Note: the PDK is modified. The flow below ran on ASAP7 with modified .lib files, in which the cells' delays, pin capacitances and power were randomly rescaled. The results are therefore not those of the original ASAP7. The other PDK files (.lef, .gds, wire RC) are unchanged.

===== config.mk =====
export PLATFORM = asap7
export DESIGN_NAME = pipe_lzc
export DESIGN_NICKNAME = d
export VERILOG_FILES = /design/src/rtl/pipe_lzc_pkg.sv /design/src/rtl/pipe_lzc_leaf.sv /design/src/rtl/pipe_lzc.sv
export SDC_FILE = /design/constraint.sdc
export NUM_CORES = 1
export LEC_CHECK = 0
export BC_NLDM_LIB_FILES = /design/modified/asap7sc7p5t_AO_RVT_FF_nldm_211120.lib /design/modified/asap7sc7p5t_INVBUF_RVT_FF_nldm_220122.lib /design/modified/asap7sc7p5t_OA_RVT_FF_nldm_211120.lib /design/modified/asap7sc7p5t_SIMPLE_RVT_FF_nldm_211120.lib /design/modified/asap7sc7p5t_SEQ_RVT_FF_nldm_220123.lib
export BUFFER_PORTS_ARGS = -buffer_cell BUFx2_ASAP7_75t_R
export CAP_MARGIN = 20
export CORE_MARGIN = 1
export CORE_UTILIZATION = 25
export CORNER = BC
export DETAILED_ROUTE_END_ITERATION = 10
export PLACE_DENSITY_LB_ADDON = 0.1
export SLEW_MARGIN = 20
export SYNTH_ARGS = -nofsm -noshare
export SYNTH_HDL_FRONTEND = slang
export SYNTH_SLANG_ARGS = --single-unit

===== constraint.sdc =====
# times in ps, capacitances in fF
create_clock -name clk -period 140 [get_ports clk]
set_input_delay 14 -clock clk [delete_from_list [all_inputs] [get_ports clk]]
set_output_delay 14 -clock clk [all_outputs]
set_load 1 [all_outputs]

===== src/rtl/pipe_lzc_pkg.sv =====
// pipe_lzc_pkg: shared sizing helpers and leaf width for the pipelined leading-zero counter
package pipe_lzc_pkg;

    localparam int LZC_LEAF_W = 6;

    function automatic int lzc_latency(input int size);
        return size < 7 ? 1 : ($clog2(size - 2) + 1) / 2;
    endfunction

    function automatic int lzc_out_size(input int size);
        return $clog2(size + 1);
    endfunction

    // number of tree nodes left at a given merge level
    function automatic int lzc_nodes(input int leaves, input int level);
        return (leaves + (1 << level) - 1) >> level;
    endfunction

endpackage


===== src/rtl/pipe_lzc_leaf.sv =====
// lzc_leaf: combinational leading-zero count of one chunk of up to six bits
module lzc_leaf import pipe_lzc_pkg::*; #(
    parameter int W = LZC_LEAF_W
) (
    input  logic [W-1:0] d,
    output logic [2:0]   cnt,
    output logic         zero
);

    // scan upward so the highest set bit decides the final count
    always_comb begin
        cnt = 3'(W);
        for (int i = 0; i < W; i++) cnt = d[i] ? 3'(W - 1 - i) : cnt;
    end

    assign zero = ~|d;

endmodule


===== src/rtl/pipe_lzc.sv =====
// pipe_lzc: pipelined leading-zero counter; define PIPE_LZC_VALID_EN to carry a valid bit alongside the data
module pipe_lzc import pipe_lzc_pkg::*; #(
    parameter int    SIZE     = 64,
    parameter int    OUT_SIZE = lzc_out_size(SIZE),
    parameter string FAMILY   = "Stratix 10"
) (
    input  logic                clk,
    input  logic                rst,
    input  logic [SIZE-1:0]     din,
    output logic [OUT_SIZE-1:0] dout
`ifdef PIPE_LZC_VALID_EN
    ,
    input  logic                din_valid,
    output logic                dout_valid
`endif
);

    localparam int LAT    = lzc_latency(SIZE);
    localparam int LEAVES = (SIZE + LZC_LEAF_W - 1) / LZC_LEAF_W;
    localparam int LEVELS = $clog2(LEAVES);
    // stages not needed by the tree become a plain delay in front of dout
    localparam int TAIL   = LAT - 1 - (LEVELS + 1) / 2;

    // node word is {all_zero, count}; m is a level's logic, n the same after its optional register
    logic [OUT_SIZE:0]   m [0:LEVELS][0:LEAVES-1];
    logic [OUT_SIZE:0]   n [0:LEVELS][0:LEAVES-1];
    logic [OUT_SIZE-1:0] tail [0:TAIL];

    // leaf 0 holds the MSBs; only the last leaf may be narrower, so no pad bits are ever counted
    for (genvar k = 0; k < LEAVES; k++) begin : g_leaf
        localparam int HI = SIZE - 1 - k * LZC_LEAF_W;
        localparam int W  = HI + 1 < LZC_LEAF_W ? HI + 1 : LZC_LEAF_W;
        logic [2:0] c;
        logic       z;
        lzc_leaf #(.W(W)) u_leaf (.d(din[HI -: W]), .cnt(c), .zero(z));
        assign m[0][k] = {z, OUT_SIZE'(c)};
    end

    // an upper node in a pair never contains the short leaf, so its width is a full power-of-two chunk
    for (genvar j = 1; j <= LEVELS; j++) begin : g_lvl
        localparam int                  PREV = lzc_nodes(LEAVES, j - 1);
        localparam logic [OUT_SIZE-1:0] UW   = OUT_SIZE'(LZC_LEAF_W << (j - 1));
        for (genvar k = 0; k < LEAVES; k++) begin : g_node
            if (2 * k + 1 < PREV) begin : g_pair
                logic [OUT_SIZE:0] u, l;
                assign u = n[j-1][2*k];
                assign l = n[j-1][2*k+1];
                assign m[j][k] = u[OUT_SIZE] ? {l[OUT_SIZE], UW + l[OUT_SIZE-1:0]} : {1'b0, u[OUT_SIZE-1:0]};
            end else if (2 * k < PREV) begin : g_pass
                assign m[j][k] = n[j-1][2*k];
            end else begin : g_none
                assign m[j][k] = '0;
            end
        end
    end

    // registers sit below the root on every second level, leaving at most two merges between flops
    for (genvar j = 0; j <= LEVELS; j++) begin : g_stage
        for (genvar k = 0; k < LEAVES; k++) begin : g_node
            if (j < LEVELS && (LEVELS - 1 - j) % 2 == 0 && k < lzc_nodes(LEAVES, j)) begin : g_reg
                logic [OUT_SIZE:0] q;
                // tree pipeline register
                always_ff @(posedge clk or posedge rst) begin
                    if (rst) q <= '0;
                    else     q <= m[j][k];
                end
                assign n[j][k] = q;
            end else begin : g_wire
                assign n[j][k] = m[j][k];
            end
        end
    end

    // output delay line; its last flop drives dout
    always_ff @(posedge clk or posedge rst) begin
        if (rst) begin
            for (int i = 0; i <= TAIL; i++) tail[i] <= '0;
        end else begin
            tail[0] <= n[LEVELS][0][OUT_SIZE-1:0];
            for (int i = 1; i <= TAIL; i++) tail[i] <= tail[i-1];
        end
    end

    assign dout = tail[TAIL];

`ifdef PIPE_LZC_VALID_EN
    logic [LAT-1:0] vld;

    // valid shifts through LAT flops in lockstep with the data
    always_ff @(posedge clk or posedge rst) begin
        if (rst) vld <= '0;
        else     vld <= LAT'({vld, din_valid});
    end

    assign dout_valid = vld[LAT-1];
`endif

endmodule


===== asap7_excerpts/config.mk =====
# Excerpt of asap7/config.mk
# The design's config.mk overrides what is set with ?=.
export DONT_USE_CELLS          = *x1p*_ASAP7* *xp*_ASAP7*
export DONT_USE_CELLS          += SDF* ICG*
export PLACE_DENSITY ?= 0.60
export MIN_ROUTING_LAYER       ?= M2
export MIN_CLK_ROUTING_LAYER   ?= M4
export MAX_ROUTING_LAYER       ?= M7

===== asap7_excerpts/tech.lef =====
# Excerpt of asap7/lef/asap7_tech_1x_201209.lef
LAYER M1
  TYPE ROUTING ;
  DIRECTION VERTICAL ;
  PITCH 0.036 ;
  WIDTH 0.018 ;
END M1
LAYER M2
  TYPE ROUTING ;
  DIRECTION HORIZONTAL ;
  WIDTH 0.018 ;
  PITCH 0.045 0.036 ;
END M2
LAYER M3
  TYPE ROUTING ;
  DIRECTION VERTICAL ;
  PITCH 0.036 ;
  WIDTH 0.018 ;
END M3
LAYER M4
  TYPE ROUTING ;
  DIRECTION HORIZONTAL ;
  PITCH 0.048 ;
  WIDTH 0.024 ;
END M4
LAYER M5
  TYPE ROUTING ;
  DIRECTION VERTICAL ;
  PITCH 0.048 ;
  WIDTH 0.024 ;
END M5
LAYER M6
  TYPE ROUTING ;
  DIRECTION HORIZONTAL ;
  PITCH 0.064 ;
  WIDTH 0.032 ;
END M6
LAYER M7
  TYPE ROUTING ;
  DIRECTION VERTICAL ;
  PITCH 0.064 ;
  WIDTH 0.032 ;
  TYPE ROUTING ;
  DIRECTION VERTICAL ;
END M7
# Excerpt of asap7/lef/asap7sc7p5t_28_R_1x_220121a.lef
SITE asap7sc7p5t
  CLASS CORE ;
  SIZE 0.054 BY 0.270 ;
END asap7sc7p5t

===== asap7_excerpts/setRC.tcl =====
# Excerpt of asap7/setRC.tcl
# Resistance in kohm and capacitance in fF, per um of wire. Final timing uses extracted values instead.
set_layer_rc -layer M2 -resistance 4.62311E-02 -capacitance 1.84542E-01
set_layer_rc -layer M3 -resistance 3.63251E-02 -capacitance 1.53955E-01
set_layer_rc -layer M4 -resistance 2.03083E-02 -capacitance 1.89434E-01
set_layer_rc -layer M5 -resistance 1.93005E-02 -capacitance 1.71593E-01
set_layer_rc -layer M6 -resistance 1.18619E-02 -capacitance 1.76146E-01
set_layer_rc -layer M7 -resistance 1.25311E-02 -capacitance 1.47030E-01
set_wire_rc -signal -resistance 3.23151E-02 -capacitance 1.73323E-01
set_wire_rc -clock -resistance 5.13971E-02 -capacitance 1.44549E-01

===== asap7_excerpts/modified/cells.lib =====
/* modified .lib: these are not the original PDK's values */
/* Excerpt of the modified library that the flow read. Cells: for some kinds of gate, the type with
   the most instances after synthesis (run 1). It also covers part of the worst setup path after
   layout (run 1). Delay tables are given for some arcs of that path, cut to the rows and columns
   near its slews and loads. Of an arc's conditions, only those that set its delay on the path are
   kept. Further tables are examples, with their first few index points only. Units and nominal
   conditions, the same in each file, are given once. Other cells, attributes and tables are
   omitted. */
/* /design/modified/asap7sc7p5t_AO_RVT_FF_nldm_211120.lib (modified) */
library (asap7sc7p5t_AO_RVT_FF_nldm_211120) {
  delay_model : table_lookup;
  capacitive_load_unit (1,ff);
  leakage_power_unit : "1pW";
  time_unit : "1ps";
  voltage_unit : "1V";
  nom_voltage : 0.77;
  lu_table_template (delay_template_7x7_x1) {
    variable_1 : input_net_transition;
    variable_2 : total_output_net_capacitance;
  }
  cell (AO21x1_ASAP7_75t_R) {
    area : 0.08748;
    leakage_power () {
      value : 38.5471;
    }
    pin (Y) {
      direction : output;
      function : "(A1 * A2) + (B)";
      max_capacitance : 46.08;
    }
    pin (A1) {
      direction : input;
      capacitance : 0.545607;
    }
    pin (A2) {
      direction : input;
      capacitance : 0.558072;
    }
    pin (B) {
      direction : input;
      capacitance : 0.558327;
    }
  }
  cell (AO32x1_ASAP7_75t_R) {
    area : 0.11664;
    pin (Y) {
      direction : output;
      function : "(A1 * A2 * A3) + (B1 * B2)";
      max_capacitance : 46.08;
      timing () {
        related_pin : "B2";
        timing_sense : positive_unate;
        timing_type : combinational;
        when : "(A1 * A2 * !A3 * B1)";
        cell_fall (delay_template_7x7_x1) {
          index_1 ("5, 10");
          index_2 ("0.72, 1.44, 2.88");
          values ( \
            "16.3403, 18.2724, 21.4858", \
            "17.4442, 19.3839, 22.5894" \
          );
        }
      }
    }
    pin (A1) {
      direction : input;
      capacitance : 0.489221;
    }
    pin (A2) {
      direction : input;
      capacitance : 0.413369;
    }
    pin (A3) {
      direction : input;
      capacitance : 0.455354;
    }
    pin (B1) {
      direction : input;
      capacitance : 0.4276;
    }
    pin (B2) {
      direction : input;
      capacitance : 0.389918;
    }
  }
}
/* /design/modified/asap7sc7p5t_INVBUF_RVT_FF_nldm_220122.lib (modified) */
library (asap7sc7p5t_INVBUF_RVT_FF_nldm_211120) {
  lu_table_template (delay_template_7x7_x1) {
    variable_1 : input_net_transition;
    variable_2 : total_output_net_capacitance;
  }
  power_lut_template (power_template_7x7_x1) {
    variable_1 : input_transition_time;
    variable_2 : total_output_net_capacitance;
  }
  cell (BUFx2_ASAP7_75t_R) {
    area : 0.0729;
    leakage_power () {
      value : 54.7965;
    }
    pin (Y) {
      direction : output;
      function : "A";
      max_capacitance : 92.16;
      timing () {
        related_pin : "A";
        timing_sense : positive_unate;
        timing_type : combinational;
        cell_rise (delay_template_7x7_x1) {
          index_1 ("5, 10, 20");
          index_2 ("1.44, 2.88");
          values ( \
            "7.82813, 9.23894", \
            "8.76875, 10.176", \
            "10.4357, 11.8341" \
          );
        }
      }
    }
    pin (A) {
      direction : input;
      capacitance : 0.386618;
    }
  }
  cell (INVx1_ASAP7_75t_R) {
    area : 0.04374;
    leakage_power () {
      value : 16.6343;
    }
    pin (Y) {
      direction : output;
      function : "!A";
      max_capacitance : 46.08;
      timing () {
        related_pin : "A";
        timing_sense : negative_unate;
        timing_type : combinational;
        cell_rise (delay_template_7x7_x1) {
          index_1 ("5, 10");
          index_2 ("0.72, 1.44");
          values ( \
            "3.4492, 4.76071", \
            "4.43076, 5.87751" \
          );
        }
      }
      internal_power () {
        related_pin : "A";
        rise_power (power_template_7x7_x1) {
          index_1 ("5, 10");
          index_2 ("0.72, 1.44");
          values ( \
            "0.240416, 0.247606", \
            "0.231479, 0.235806" \
          );
        }
      }
    }
    pin (A) {
      direction : input;
      capacitance : 0.560647;
    }
  }
}
/* /design/modified/asap7sc7p5t_OA_RVT_FF_nldm_211120.lib (modified) */
library (asap7sc7p5t_OA_RVT_FF_nldm_211120) {
  lu_table_template (delay_template_7x7_x1) {
    variable_1 : input_net_transition;
    variable_2 : total_output_net_capacitance;
  }
  cell (OA21x2_ASAP7_75t_R) {
    area : 0.10206;
    leakage_power () {
      value : 67.484;
    }
    pin (Y) {
      direction : output;
      function : "(A1 * B) + (A2 * B)";
      max_capacitance : 92.16;
      timing () {
        related_pin : "A1";
        timing_sense : positive_unate;
        timing_type : combinational;
        cell_rise (delay_template_7x7_x1) {
          index_1 ("5, 10");
          index_2 ("1.44, 2.88, 5.76");
          values ( \
            "9.62586, 11.1833, 13.8511", \
            "10.5253, 12.0831, 14.7488" \
          );
        }
      }
    }
    pin (A1) {
      direction : input;
      capacitance : 0.599806;
    }
    pin (A2) {
      direction : input;
      capacitance : 0.629035;
    }
    pin (B) {
      direction : input;
      capacitance : 0.617231;
    }
  }
}
/* /design/modified/asap7sc7p5t_SIMPLE_RVT_FF_nldm_211120.lib (modified) */
library (asap7sc7p5t_SIMPLE_RVT_FF_nldm_250407) {
  lu_table_template (delay_template_7x7) {
    variable_1 : input_net_transition;
    variable_2 : total_output_net_capacitance;
  }
  power_lut_template (power_template_7x7) {
    variable_1 : input_transition_time;
    variable_2 : total_output_net_capacitance;
  }
  cell (AND2x2_ASAP7_75t_R) {
    area : 0.08748;
    cell_leakage_power : 89.5617;
    leakage_power () {
      value : 89.5617;
    }
    pin (Y) {
      direction : output;
      function : "(A * B)";
      max_capacitance : 92.16;
      timing () {
        related_pin : "B";
        timing_sense : positive_unate;
        timing_type : combinational;
        cell_fall (delay_template_7x7) {
          index_1 ("5, 10, 20, 40");
          index_2 ("1.44, 2.88");
          values ( \
            "10.7256, 12.4529", \
            "11.9901, 13.7175", \
            "14.4526, 16.1682", \
            "18.1563, 19.9804" \
          );
        }
      }
    }
    pin (A) {
      direction : input;
      capacitance : 0.429801;
    }
    pin (B) {
      direction : input;
      capacitance : 0.438528;
    }
  }
  cell (NAND2x1_ASAP7_75t_R) {
    area : 0.08748;
    cell_leakage_power : 42.3532;
    leakage_power () {
      value : 42.3532;
    }
    pin (Y) {
      direction : output;
      function : "(!A) + (!B)";
      max_capacitance : 46.08;
      timing () {
        related_pin : "A";
        timing_sense : negative_unate;
        timing_type : combinational;
        cell_rise (delay_template_7x7) {
          index_1 ("5, 10");
          index_2 ("0.72, 1.44, 2.88");
          values ( \
            "6.51415, 8.19605, 11.4654", \
            "7.89094, 9.58289, 12.8745" \
          );
        }
      }
    }
    pin (A) {
      direction : input;
      capacitance : 0.755286;
    }
    pin (B) {
      direction : input;
      capacitance : 0.756385;
    }
  }
  cell (NOR2x1_ASAP7_75t_R) {
    area : 0.08748;
    cell_leakage_power : 39.4507;
    leakage_power () {
      value : 39.4507;
    }
    pin (Y) {
      direction : output;
      function : "(!A * !B)";
      max_capacitance : 46.08;
      timing () {
        related_pin : "B";
        timing_sense : negative_unate;
        timing_type : combinational;
        cell_rise (delay_template_7x7) {
          index_1 ("5, 10");
          index_2 ("0.72, 1.44");
          values ( \
            "4.24086, 5.63412", \
            "5.21903, 6.69537" \
          );
        }
      }
    }
    pin (A) {
      direction : input;
      capacitance : 0.795291;
    }
    pin (B) {
      direction : input;
      capacitance : 0.806059;
    }
  }
  cell (NOR2x2_ASAP7_75t_R) {
    area : 0.1458;
    pin (Y) {
      direction : output;
      function : "(!A * !B)";
      max_capacitance : 92.16;
      timing () {
        related_pin : "A";
        timing_sense : negative_unate;
        timing_type : combinational;
        cell_fall (delay_template_7x7) {
          index_1 ("10, 20, 40");
          index_2 ("2.88, 5.76, 11.52");
          values ( \
            "7.2878, 9.76044, 14.5934", \
            "9.2442, 11.9904, 16.8593", \
            "11.934, 15.4973, 21.2933" \
          );
        }
      }
    }
    pin (A) {
      direction : input;
      capacitance : 1.53907;
    }
    pin (B) {
      direction : input;
      capacitance : 1.6254;
    }
  }
  cell (OR4x1_ASAP7_75t_R) {
    area : 0.10206;
    cell_leakage_power : 31.4134;
    leakage_power () {
      value : 31.4134;
    }
    pin (Y) {
      direction : output;
      function : "(A) + (B) + (C) + (D)";
      max_capacitance : 46.08;
      timing () {
        related_pin : "A";
        timing_sense : positive_unate;
        timing_type : combinational;
        cell_rise (delay_template_7x7) {
          index_1 ("5, 10, 20");
          index_2 ("0.72, 1.44, 2.88");
          values ( \
            "5.13524, 6.19553, 8.18402", \
            "5.86898, 6.93054, 8.92485", \
            "6.88041, 7.96314, 9.97443" \
          );
        }
      }
      internal_power () {
        related_pin : "D";
        rise_power (power_template_7x7) {
          index_1 ("5, 10, 20");
          index_2 ("0.72, 1.44");
          values ( \
            "0.468432, 0.483684", \
            "0.464375, 0.479878", \
            "0.459192, 0.470049" \
          );
        }
      }
    }
    pin (A) {
      direction : input;
      capacitance : 0.532113;
    }
    pin (B) {
      direction : input;
      capacitance : 0.497052;
    }
    pin (C) {
      direction : input;
      capacitance : 0.495991;
    }
    pin (D) {
      direction : input;
      capacitance : 0.510659;
    }
  }
  cell (TIEHIx1_ASAP7_75t_R) {
    area : 0.04374;
    cell_leakage_power : 0.717822;
    leakage_power () {
      value : 0.717822;
    }
    pin (H) {
      direction : output;
      function : "1";
    }
  }
  cell (XNOR2x2_ASAP7_75t_R) {
    area : 0.16038;
    cell_leakage_power : 143.559;
    leakage_power () {
      value : 143.559;
    }
    pin (Y) {
      direction : output;
      function : "(A * B) + (!A * !B)";
      max_capacitance : 92.16;
      timing () {
        related_pin : "A";
        timing_sense : non_unate;
        timing_type : combinational;
        cell_rise (delay_template_7x7) {
          index_1 ("5, 10");
          index_2 ("1.44, 2.88, 5.76");
          values ( \
            "15.7588, 17.4821, 20.5759", \
            "16.6369, 18.3643, 21.455" \
          );
        }
      }
    }
    pin (A) {
      direction : input;
      capacitance : 0.85497;
    }
    pin (B) {
      direction : input;
      capacitance : 0.801329;
    }
  }
}
/* /design/modified/asap7sc7p5t_SEQ_RVT_FF_nldm_220123.lib (modified) */
library (asap7sc7p5t_SEQ_RVT_FF_nldm_220123) {
  lu_table_template (delay_template_7x7) {
    variable_1 : input_net_transition;
    variable_2 : total_output_net_capacitance;
  }
  power_lut_template (passive_power_template_7x1) {
    variable_1 : input_transition_time;
  }
  cell (DFFASRHQNx1_ASAP7_75t_R) {
    area : 0.37908;
    leakage_power () {
      value : 125.843;
    }
    pin (QN) {
      direction : output;
      function : "IQN";
      max_capacitance : 46.08;
      timing () {
        related_pin : "CLK";
        timing_sense : non_unate;
        timing_type : rising_edge;
        cell_rise (delay_template_7x7) {
          index_1 ("10, 20, 40");
          index_2 ("2.88, 5.76, 11.52");
          values ( \
            "34.9184, 41.9819, 54.0269", \
            "36.895, 43.9607, 56.0011", \
            "39.7627, 46.8278, 58.8634" \
          );
        }
      }
    }
    pin (CLK) {
      direction : input;
      capacitance : 0.457868;
      internal_power () {
        when : "(!D * !RESETN * !SETN * !QN)";
        rise_power (passive_power_template_7x1) {
          index_1 ("5, 10, 20");
          values ( \
            "0.48837, 0.481304, 0.474459" \
          );
        }
      }
    }
    pin (D) {
      direction : input;
      capacitance : 0.56732;
    }
    pin (RESETN) {
      direction : input;
      capacitance : 0.730647;
    }
    pin (SETN) {
      direction : input;
      capacitance : 1.05966;
    }
    ff (IQN,IQNN) {
      clear : "!SETN";
      clocked_on : "CLK";
      next_state : "!D";
      preset : "!RESETN";
    }
  }
}

The following results are with the modified .lib, not the original.
# Cells and area after synthesis (run 1), for the excerpt's cell types
[synth_cell_usage]
columns = ["cell_type", "count", "total_area_um2"]
rows = [
  ["INVx1", 65, 2.843],
  ["DFFASRHQNx1", 47, 17.817],
  ["AO21x1", 24, 2.100],
  ["OR4x1", 22, 2.245],
  ["NOR2x1", 13, 1.137],
  ["AND2x2", 11, 0.962],
  ["AO32x1", 9, 1.050],
  ["OA21x2", 7, 0.714],
  ["NOR2x2", 5, 0.729],
  ["NAND2x1", 5, 0.437],
  ["BUFx2", 2, 0.146],
  ["XNOR2x2", 1, 0.160],
  ["TIEHIx1", 1, 0.044],
  ["other types (12)", 49, 5.672],
  ["total", 261, 36.056],
]

# Cell delays on the worst setup path of the routed design (run 1)
# Loads are pin plus wire capacitance. Wire resistance can move a delay away from a plain table lookup.
[layout_launch]
kind = "reg2reg"
launch_clk_at_ps = 25.3
[layout_arcs]
columns = ["cell_type", "arc", "edges", "wire_delay_in_ps", "in_slew_ps", "fanout", "load_fF", "cell_delay_ps"]
rows = [
  ["DFFASRHQNx1", "CLK->QN", "rise->rise", 0.0, 13.1, 9, 7.03, 45.0],
  ["NOR2x2", "A->Y", "rise->fall", 0.7, 38.4, 6, 3.68, 12.6],
  ["AND2x2", "B->Y", "fall->fall", 0.3, 14.4, 1, 0.57, 12.0],
  ["AO32x1", "B2->Y", "fall->fall", 0.0, 4.0, 1, 1.07, 17.0],
  ["NOR2x1", "B->Y", "fall->rise", 0.1, 8.1, 1, 0.67, 4.7],
]
[layout_capture]
arrival_ps = 117.9
t_required_ps = 154.1
slack_ps = 36.3

The following results are with the modified .lib, not the original.
==> results of run 1 <==
==> logic make-up after synthesis <==
logic type	share of synthesized area (%)
XOR/XNOR	0.890
AO/OA/AOI/OAI	18.8
other	0.121
flip-flops	49.4
AND/OR/NAND/NOR	22.0
buffers and inverters	8.82
==> critical path, stage by stage, from the launching register on <==
cell,delay (ps)
DFFASRHQNx1,45
NOR2x2,13
AND2x2,12
AO32x1,17
NOR2x1,5
==> report_power, final <==
| group | internal (W) | total, W | switching (W) | leakage, nW |
|---|---|---|---|---|
| registers | 0.000483 | 0.000488 | 0.00000575 | 3.24 |
| clock network | 0.000230 | 0.000375 | 0.000145 | 0.696 |
| logic | 0.000108 | 0.000187 | 0.0000793 | 9.74 |
| total | 0.000820 | 0.00105 | 0.000230 | 13.7 |
==> cell type report <==
| class | instances | share of cell area, % |
|---|---|---|
| tie cells | 47 | 4.15 |
| flip-flops and latches | 47 | 35.9 |
| inverters | 66 | 5.88 |
| clock inverters | 1 | 0.147 |
| multi-input cells | 144 | 30.3 |
| well taps | 88 | 5.18 |
| repair buffers | 108 | 16.0 |
| clock buffers | 7 | 2.38 |
==> per-layer routing <==
metal	track usage [%]	up-vias	wire (microns)
M6	0	0	0
M1	-	1136	-
M7	0	-	0
M3	8.76	112	311
M5	2.25	0	48
M4	1.65	48	46
M2	8.64	1395	248
==> sequential cells by signal, indices dropped and copies added (netlist names) <==
| signal | cells |
|---|---|
| dout | 7 |
| g_lvl.g_node.g_pair.u | 22 |
| g_lvl.g_node.g_pair.l | 18 |
==> through the flow <==
stage	power [W]	hold slack [ps]	instances	setup WS, ps
6_report	0.00105	0.171	508	36.3
3_3_place_gp	0.000672	19.0	465	41.5
5_1_grt	0.00109	0.0436	508	34.7
3_5_place_dp	0.000673	18.9	465	40.2
4_1_cts	0.00106	0.0303	508	37.9
2_1_floorplan	0.000602	10.5	307	53.6
==> how the worst max path moves through the flow <==
stage                                              start                             end  slack (ps)  cells past startpoint
after floorplan           g_lvl[2].g_node[0].g_pair.l[7]  g_lvl[4].g_node[0].g_pair.u[3]          54                      4
after global placement    g_lvl[2].g_node[0].g_pair.u[7]  g_lvl[4].g_node[0].g_pair.u[3]          42                      4
after detailed placement  g_lvl[2].g_node[0].g_pair.u[7]  g_lvl[4].g_node[0].g_pair.u[3]          40                      4
after CTS                 g_lvl[2].g_node[0].g_pair.u[7]  g_lvl[4].g_node[0].g_pair.u[3]          38                      4
after global routing      g_lvl[2].g_node[0].g_pair.u[7]  g_lvl[4].g_node[0].g_pair.u[3]          35                      4
final                     g_lvl[2].g_node[0].g_pair.u[7]  g_lvl[4].g_node[0].g_pair.u[3]          36                      4
==> placed cells by master (no fill, tap or decap), types with 7 or more instances in the layout <==
master       netlist  final
OR3x1              8      8
AO21x1            24     24
NOR2x1            13     13
AND2x2            11     11
OA21x2             7      7
AOI21x1           15     15
OR2x2              7      7
OR4x1             22     22
DFFASRHQNx1       47     47
AO32x1             9      9
INVx1             65     65
BUFx2              2    107
TIEHIx1            1     47
==> run_results.csv, run 1 <==
group,metric,value,unit
global_route,first_global_vias,2805,
run_status,status,"finished, final reports clean",
timing,slew_violations,0,
floorplanning,chipHeight,14.0,microns
logic_synthesis,synth.lib_cells_used.distinct,25,
worst_setup_path,cp-end-kind,"flop",
worst_hold_path,path_class_of_the_lowest_slack_min_delay_path,"in -> reg",
worst_setup_path,path_class,"reg -> reg",
logic_synthesis,synthTopCellsByArea,"DFFASRHQNx1 (49%), INVx1 (7.9%), OR4x1 (6.2%)",
layout,drive_gt1_share,37.9,%
logic_synthesis,synth_sequential_area_ratio,49.4,%
run,cap_violations,0,
timing,setup-violations-final,0,
clocking,clock_latency_on_the_worst_skew_pair,25,ps
clocking,postCtsHoldBufs,35,
detailed_routing,post_detailed_routing_wire_length,655,microns
clocking,clock_sinks,47,
floorplanning,overall_die_area,196,sq um
layout,ff_latch_area,17.8,sq um
placed_design,dp_hpwl,549,microns
worst_setup_path,capture_point_of_the_worst_reg_to_reg_path,"g_lvl[4].g_node[0].g_pair.u[3]",
layout,diodes,0,
detailed_routing,avgViaCountPerCell,5.30,
floorplanning,placementRows,44,
logic_synthesis,post-synth-top-area-cell,"DFFASRHQNx1",
logic_synthesis,synth_async_sr_flop_share,100,%
logic_synthesis,ys_top_cells_by_count,"INVx1 (65), DFFASRHQNx1 (47), AO21x1 (24)",
worst_setup_path,cp_data_required_time,154,ps
global_route,gr-total-overflow,0,
power,ir_drop,6.59,mV
detailed_routing,drt_iter0_drc,45,
worst_setup_path,start_kind,"flop",
floorplanning,core_region_area,142,sq um
floorplanning,design.portCount,73,
timing,fin_crit_sh,74.1,%
layout,area_growth,37.5,%
detailed_routing,antenna_violating_nets_post_route,0,
detailed_routing,drtPass1Iterations,3,
clocking,ctsHtreeMaxLevel,2,
logic_synthesis,yosys.cell_count.top_type,"INVx1",
power,power_leakage,13.7,nW
global_route,grt_first_pass_wirelength,1.14,mm
layout,design.final.nets,485,
floorplanning,effective_utilization_at_floorplan,25.4,%
global_route,grt_start_max_net_pins,29,
clocking,cell_at_the_root_of_the_clock_tree,"BUFx4",
detailed_routing,post-route-drc-count,0,
timing,clock-skew-final,2.64,ps
global_route,globalRouteTotalUtil,4.35,%
clocking,clk_pin_slew_worst_paths,13,ps
placed_design,placed_cell_area,45.8,sq um
placed_design,gp_routability_congestion,0.542,
timing,setup_tns,0,ps
worst_setup_path,crit-reg2reg-launch,"g_lvl[2].g_node[0].g_pair.u[7]",
logic_synthesis,synth.cell_area,36.1,sq um
clocking,numCtsBuffers,5,
worst_setup_path,setup_slack_on_the_worst_flop_to_flop_path,36,ps
worst_hold_path,hold-path-cell-count,3,
worst_setup_path,critPathMaxFanout,9,
logic_synthesis,post-synth-top-area-fraction,49.4,%
layout,stdcell_area,49.6,sq um
worst_setup_path,reg2reg_path_depth,4,
layout,fill_cells,746,
timing,worst_slew_margin_rel,75.3,%
logic_synthesis,synth-seq-cells,47,
clocking,postCtsSetupBuffers,0,
clocking,cts-root-to-sink-buffers,2,
logic_synthesis,synthesis.area_per_instance,0.138,sq um
placed_design,port_buffers,72,
timing,max_slew.worst_pin.slew,79.2,ps
clocking,postCtsResizedCells,0,
logic_synthesis,synth_cells,261,
floorplanning,dieWidth,14.0,microns
worst_hold_path,hold_end,"g_lvl[2].g_node[1].g_pair.u[0]",
timing,timing.final.crit_period,104,ps
timing,rsz_0062_raised_after_global_routing,"no",
layout,multiInputGateArea,15.0,sq um
timing,max_freq,9640,MHz
detailed_routing,num_vias,2691,
layout,final_util,35.0,%
power,pwr_density_cell,21200,mW/mm^2
worst_setup_path,crit_arrival,118,ps
detailed_routing,route.detailed.wl_per_inst,1.29,microns
logic_synthesis,synth_ff_type,"DFFASRHQNx1",
timing,hold_viol_final,0,
logic_synthesis,synth_warnings,1,
clocking,clock_tree_from_tritoncts,"done",
worst_hold_path,hold_start,"din[39]",
Power figures use the tool's default switching activity.
==> inputs of run 2 (changes only) <==
==> constraint.sdc (replaced) <==
# times in ps, capacitances in fF
create_clock -name clk -period 90 [get_ports clk]
set_input_delay 9 -clock clk [delete_from_list [all_inputs] [get_ports clk]]
set_output_delay 9 -clock clk [all_outputs]
set_load 1 [all_outputs]
The following results are with the modified .lib, not the original.
==> run 2 against run 1 <==
  * The run now ends with hold timing unresolved
  * Via count increased by 6.9%
  * Sequential cell count is the same
  * Critical path type unchanged
  * Utilization grew 2.9 points
  * Sequential power is 56% higher
  * Clock-buffer cell count is the same
  * Largest cell class unchanged
  * Register-to-register slack worse by 34 ps
  * Wire length is 4.9% higher
==> run_results.csv, run 2 (same netlist as run 1, synthesis figures left out) <==
group,metric,value,unit
worst_setup_path,cpMaxStageDelayCell,"DFFASRHQNx1",
timing,max_slew.worst_pin.slew,46.9,ps
timing,postLayoutSetupSlackWorst,1.99,ps
layout,most-common-layout-cells,"BUFx2 (151), INVx1 (65), DFFASRHQNx1 (47), TIEHIx1 (47), AO21x1 (24)",
clocking,clock_latency_on_the_worst_skew_pair,25,ps
worst_setup_path,critical_path.max_stage_delay,39,ps
floorplanning,dieWidth,14.0,microns
worst_setup_path,cp_cell_sequence,"INVx3 -> BUFx6f -> NAND2x1 -> OA211x2 -> NOR2x1",
layout,area_growth,49.0,%
timing,fin_crit_sh,97.8,%
worst_setup_path,critPathMaxFanout,5,
global_route,m2_usage,8.38,%
worst_setup_path,crit_arrival,102,ps
placed_design,port_buffers,72,
run,cap_violations,0,
worst_setup_path,cp_data_required_time,104,ps
clocking,postCtsResizedCells,0,
worst_setup_path,capture_point_of_the_worst_reg_to_reg_path,"g_lvl[4].g_node[0].g_pair.u[2]",
global_route,busiest_layer,"M3",
power,power_leakage,16.2,nW
layout,final_cell_count_no_fill,559,
worst_setup_path,start_kind,"flop",
timing,worst_slew_margin_rel,85.4,%
detailed_routing,m3_routed_wl,347,microns
layout,stdcell_area,53.7,sq um
detailed_routing,post-route-drc-count,0,
global_route,grt_first_pass_wirelength,1.21,mm
placed_design,dp_hpwl,554,microns
clocking,clock_tree_from_tritoncts,"done",
timing,slew_violations,0,
layout,multiInputGateArea,15.0,sq um
layout,drive_gt1_share,44.6,%
layout,largest_register_ffs,22,
power,ir_drop,9.98,mV
timing,fin_worst_hold_slack,-1.39,ps
global_route,gr-total-overflow,0,
worst_hold_path,path_class_of_the_lowest_slack_min_delay_path,"in -> async",
clocking,cts-root-to-sink-buffers,2,
worst_setup_path,path_class,"reg -> reg",
power,pwr_density_cell,29700,mW/mm^2
run_status,status,"complete, but fails checks",
floorplanning,placementRows,44,
floorplanning,design.portCount,73,
worst_setup_path,cp-end-kind,"flop",
global_route,globalRouteTotalUtil,4.61,%
detailed_routing,drt_iter0_drc,17,
detailed_routing,num_vias,2876,
worst_setup_path,crit-reg2reg-launch,"g_lvl[2].g_node[1].g_pair.u[7]",
detailed_routing,route.m4.wl,47,microns
placed_design,placed_cell_area,46.6,sq um
floorplanning,overall_die_area,196,sq um
layout,fill_cells,736,
run_status,failing_checks,"hold timing",
layout,design.final.nets,537,
layout,diodes,0,
clocking,ctsHtreeMaxLevel,2,
worst_setup_path,setup.worst_path.start,"g_lvl[2].g_node[1].g_pair.u[7]",
detailed_routing,antenna_violating_nets_post_route,0,
timing,setup-violations-final,0,
placed_design,numPlacedInstances,471,
detailed_routing,drtPass1Iterations,3,
global_route,grt_start_max_net_pins,48,
detailed_routing,avgViaCountPerCell,5.14,
layout,final_util,37.9,%
timing,rsz_0062_raised_after_global_routing,"yes",
detailed_routing,route.detailed.wl_per_inst,1.23,microns
layout,ff_latch_area,17.8,sq um
clocking,clock_sinks,47,
timing,hold_viol_final,6,
floorplanning,effective_utilization_at_floorplan,25.4,%
timing,timing.final.crit_period,88.0,ps
global_route,grt_m4_use,1.95,%
placed_design,gp_routability_congestion,0.535,
detailed_routing,post_detailed_routing_wire_length,687,microns
placed_design,dp_slack,2.93,ps
global_route,globalRoutem3Util,9.75,%
detailed_routing,wl_m2,241,microns
clocking,numCtsBuffers,5,
clocking,clk_pin_slew_worst_paths,12,ps
floorplanning,core_region_area,142,sq um
clocking,cell_at_the_root_of_the_clock_tree,"BUFx4",
timing,clock-skew-final,2.07,ps
layout,layout.cells.most_common,"BUFx2",
worst_setup_path,setup_slack_on_the_worst_flop_to_flop_path,2,ps
floorplanning,chipHeight,14.0,microns
timing,max_freq,11400,MHz
global_route,first_global_vias,3101,
timing,setup_tns,0,ps
worst_setup_path,reg2reg_path_depth,5,
-- run 2: cell types whose count changed in the layout (fill, tap and decap cells not counted) --
cell / delta
BUFx2: +44
BUFx6f: +8
BUFx12: -1
BUFx3: +1
INVx3: -1
-- run 2: final cells by class --
cell class                      instances  area share [%]
Tie cell                               47            3.83
Timing Repair Buffer                  160            22.9
Tap cell                               88            4.78
Sequential cell                        47            33.2
Clock buffer                            7            1.93
Multi-Input combinational cell        144            28.0
Inverter                               66            5.43
-- run 2: where the power goes --
group	switching, W	internal (W)	total (W)	leakage, nW
Sequential	0.00000877	0.000751	0.000760	3.24
Combinational	0.000130	0.000195	0.000325	12.4
Clock	0.000213	0.000298	0.000510	0.569
Total	0.000351	0.00124	0.00160	16.2
-- run 2: routing by layer --
metal | part of all wire [%] | vias up
M1 | - | 1239
M7 | 0 | -
M2 | 35 | 1480
M3 | 51 | 106
M4 | 6.8 | 51
M6 | 0 | 0
M5 | 7.3 | 0
-- run 2: worst max-delay path by stage --
stage / to / depth (start not counted)
3_3_place_gp: g_lvl[4].g_node[0].g_pair.u[3] / 4
6_report: g_lvl[4].g_node[0].g_pair.u[2] / 5
5_1_grt: g_lvl[4].g_node[0].g_pair.u[3] / 4
3_5_place_dp: g_lvl[4].g_node[0].g_pair.u[3] / 4
2_1_floorplan: g_lvl[4].g_node[0].g_pair.u[3] / 4
4_1_cts: g_lvl[4].g_node[0].g_pair.u[3] / 4
-- run 2: per-stage QoR --
| step | hold WS [ps] | power [W] |
|---|---|---|
| after floorplan | 5.47 | 0.000937 |
| after global placement | 14.0 | 0.00105 |
| after detailed placement | 13.8 | 0.00105 |
| after CTS | 0.137 | 0.00161 |
| after global routing | 0.511 | 0.00165 |
| final | -1.39 | 0.00160 |
-- run 2: worst max-delay path: cells and delay by family, from the launching register on --
kind	cells	cell delay, ps
flip-flops	1	39
buffers and inverters	2	14
AND/OR/NAND/NOR	2	9
AO/OA/AOI/OAI	1	16
-- run 2: repair_timing --
action	4_1_cts	5_1_grt
setup buffers	0	2
endpoints found under the setup margin	0	1
hold buffers	79	0
endpoints found under the hold margin	75	0
==> inputs of run 3 (changes only) <==
==> constraint.sdc (replaced) <==
# times in ps, capacitances in fF
create_clock -name clk -period 110 [get_ports clk]
set_input_delay 11 -clock clk [delete_from_list [all_inputs] [get_ports clk]]
set_output_delay 11 -clock clk [all_outputs]
set_load 1 [all_outputs]
The following results are with the modified .lib, not the original.
==> run 3 against run 2 <==
  * The run now ends clean
  * Clock power is 18% lower
  * Sequential power is 18% lower
  * Global-route usage is 0.29 points lower
  * Clock skew is 0.22 ps higher
  * Final cell count is 5.2% lower
  * Wire length is 5.5% lower
  * Total power is 19% lower
  * Utilization is 1.8 points lower
  * Sequential share of layout area is 1.7 points higher
  * Cell area is 4.7% lower
  * Maximum frequency is 6.8% lower
  * Die area stayed put
  * Critical endpoint is now g_lvl[4].g_node[0].g_pair.u[3]
  * Largest power group unchanged
==> run_results.csv, run 3 (same netlist as run 1, synthesis figures left out) <==
group,metric,value,unit
floorplanning,overall_die_area,196,sq um
worst_setup_path,crit_arrival,108,ps
worst_setup_path,dominant_delay_contributor_by_cell_family_on_the_critical_path,"flip-flops",
worst_setup_path,setup_slack_on_the_worst_flop_to_flop_path,16,ps
global_route,globalRouteTotalUtil,4.32,%
layout,largest_register_ffs,22,
detailed_routing,antenna_violating_nets_post_route,0,
worst_hold_path,path_class_of_the_lowest_slack_min_delay_path,"in -> reg",
worst_hold_path,hold-path-cell-count,3,
floorplanning,placementRows,44,
layout,final_util,36.1,%
worst_hold_path,hold_end,"g_lvl[2].g_node[1].g_pair.u[3]",
timing,worst_slew_margin_rel,87.3,%
layout,final_cell_count_no_fill,530,
detailed_routing,route.detailed.wl_per_inst,1.22,microns
power,power_leakage,14.6,nW
global_route,gr-total-overflow,0,
floorplanning,core_region_area,142,sq um
worst_setup_path,critical_path.max_stage_delay,42,ps
timing,rsz_0062_raised_after_global_routing,"no",
clocking,clock_tree_from_tritoncts,"done",
timing,clock-skew-final,2.29,ps
floorplanning,dieWidth,14.0,microns
clocking,ctsHtreeMaxLevel,2,
clocking,postCtsResizedCells,0,
detailed_routing,post-route-drc-count,0,
worst_setup_path,cpMaxStageDelayCell,"DFFASRHQNx1",
worst_setup_path,reg2reg_path_depth,4,
placed_design,gp_routability_congestion,0.531,
floorplanning,design.portCount,73,
placed_design,port_buffers,72,
timing,slew_violations,0,
clocking,cell_at_the_root_of_the_clock_tree,"BUFx4",
placed_design,dp_hpwl,547,microns
worst_setup_path,critPathMaxFanout,7,
timing,fin_crit_sh,85.8,%
floorplanning,chipHeight,14.0,microns
floorplanning,effective_utilization_at_floorplan,25.4,%
worst_setup_path,crit-reg2reg-launch,"g_lvl[2].g_node[1].g_pair.u[7]",
layout,most-common-layout-cells,"BUFx2 (128), INVx1 (65), DFFASRHQNx1 (47), TIEHIx1 (47), AO21x1 (24)",
worst_setup_path,path_class,"reg -> reg",
global_route,m2_usage,8.18,%
run,cap_violations,0,
clocking,clock_latency_on_the_worst_skew_pair,25,ps
clocking,numCtsBuffers,5,
clocking,cts-root-to-sink-buffers,2,
global_route,grt_m4_use,1.73,%
global_route,busiest_layer,"M3",
power,pwr_density_cell,25200,mW/mm^2
worst_hold_path,hold_start,"din[34]",
global_route,grt_first_pass_wirelength,1.13,mm
detailed_routing,avgViaCountPerCell,5.22,
timing,hold_viol_final,0,
worst_setup_path,capture_point_of_the_worst_reg_to_reg_path,"g_lvl[4].g_node[0].g_pair.u[3]",
worst_setup_path,cp-end-kind,"flop",
timing,setup_tns,0,ps
placed_design,numPlacedInstances,467,
layout,diodes,0,
clocking,clock_sinks,47,
power,ir_drop,5.66,mV
layout,fill_cells,733,
worst_setup_path,cp_data_required_time,124,ps
power,design_power_total,0.00129,W
run_status,status,"finished, final reports clean",
global_route,first_global_vias,2946,
timing,max_freq,10600,MHz
global_route,grt_start_max_net_pins,48,
worst_setup_path,setup.worst_path.start,"g_lvl[2].g_node[1].g_pair.u[7]",
timing,timing.final.crit_period,94.4,ps
clocking,postCtsSetupBuffers,0,
layout,area_growth,41.9,%
worst_setup_path,cp_cell_sequence,"INVx3 -> AND2x2 -> AO32x1 -> NOR2x1",
clocking,clk_pin_slew_worst_paths,12,ps
worst_setup_path,cp.buffers_inverters,1,
worst_setup_path,start_kind,"flop",
detailed_routing,post_detailed_routing_wire_length,649,microns
layout,drive_gt1_share,41.0,%
detailed_routing,drtPass1Iterations,3,
global_route,globalRoutem3Util,8.91,%
clocking,postCtsHoldBufs,56,
detailed_routing,drt_iter0_drc,45,
timing,setup-violations-final,0,
layout,layout.cells.most_common,"BUFx2",
timing,max_slew.worst_pin.slew,40.8,ps
detailed_routing,num_vias,2766,
layout,design.final.nets,508,
timing,fin_worst_hold_slack,0.592,ps
## run 3: changes by cell type in the layout (fill, tap and decap cells not counted), sizes merged
cell | previous run | this run
BUF | 167 | 138
## run 3: cell type report
cell class | count | area, sq um | share of cell area (%)
tap | 88 | 2.57 | 5.01
clock buffer | 7 | 1.04 | 2.02
sequential | 47 | 17.8 | 34.8
inverter | 66 | 2.92 | 5.70
tie | 47 | 2.06 | 4.02
multi-input combinational | 144 | 15.0 | 29.3
timing repair buffer | 131 | 9.77 | 19.1
## run 3: worst register-to-register path: stages, from the launching register on
cell and delay (ps):
DFFASRHQNx1 42, INVx3 8, AND2x2 12, AO32x1 17, NOR2x1 5
## run 3: per-layer routing
metal	wire length (microns)	vias up
M5	50	0
M7	0	-
M1	-	1181
M2	237	1433
M4	44	51
M6	0	0
M3	318	101
## run 3: stage by stage
step	cell area, sq um	setup slack, ps
after detailed placement	46.1	18.7
after global placement	46.1	19.6
after floorplan	38.1	23.6
after CTS	51.2	16.7
final	51.2	15.6
after global routing	51.2	14.7
## run 3: power by group
| part | internal (W) | leakage, nW | switching, W |
|---|---|---|---|
| registers | 0.000615 | 3.24 | 0.00000724 |
| clock network | 0.000243 | 0.569 | 0.000174 |
| logic | 0.000147 | 10.8 | 0.000103 |
| total | 0.00101 | 14.6 | 0.000284 |
## run 3: worst max-delay path by stage
stage | endpoint | slack, ps | depth (start not counted)
final | g_lvl[4].g_node[0].g_pair.u[3] | 16 | 4
after floorplan | g_lvl[4].g_node[0].g_pair.u[3] | 24 | 4
after global placement | g_lvl[4].g_node[0].g_pair.u[3] | 20 | 4
after CTS | g_lvl[4].g_node[0].g_pair.u[3] | 17 | 4
after detailed placement | g_lvl[4].g_node[0].g_pair.u[3] | 19 | 4
after global routing | g_lvl[4].g_node[0].g_pair.u[3] | 15 | 4
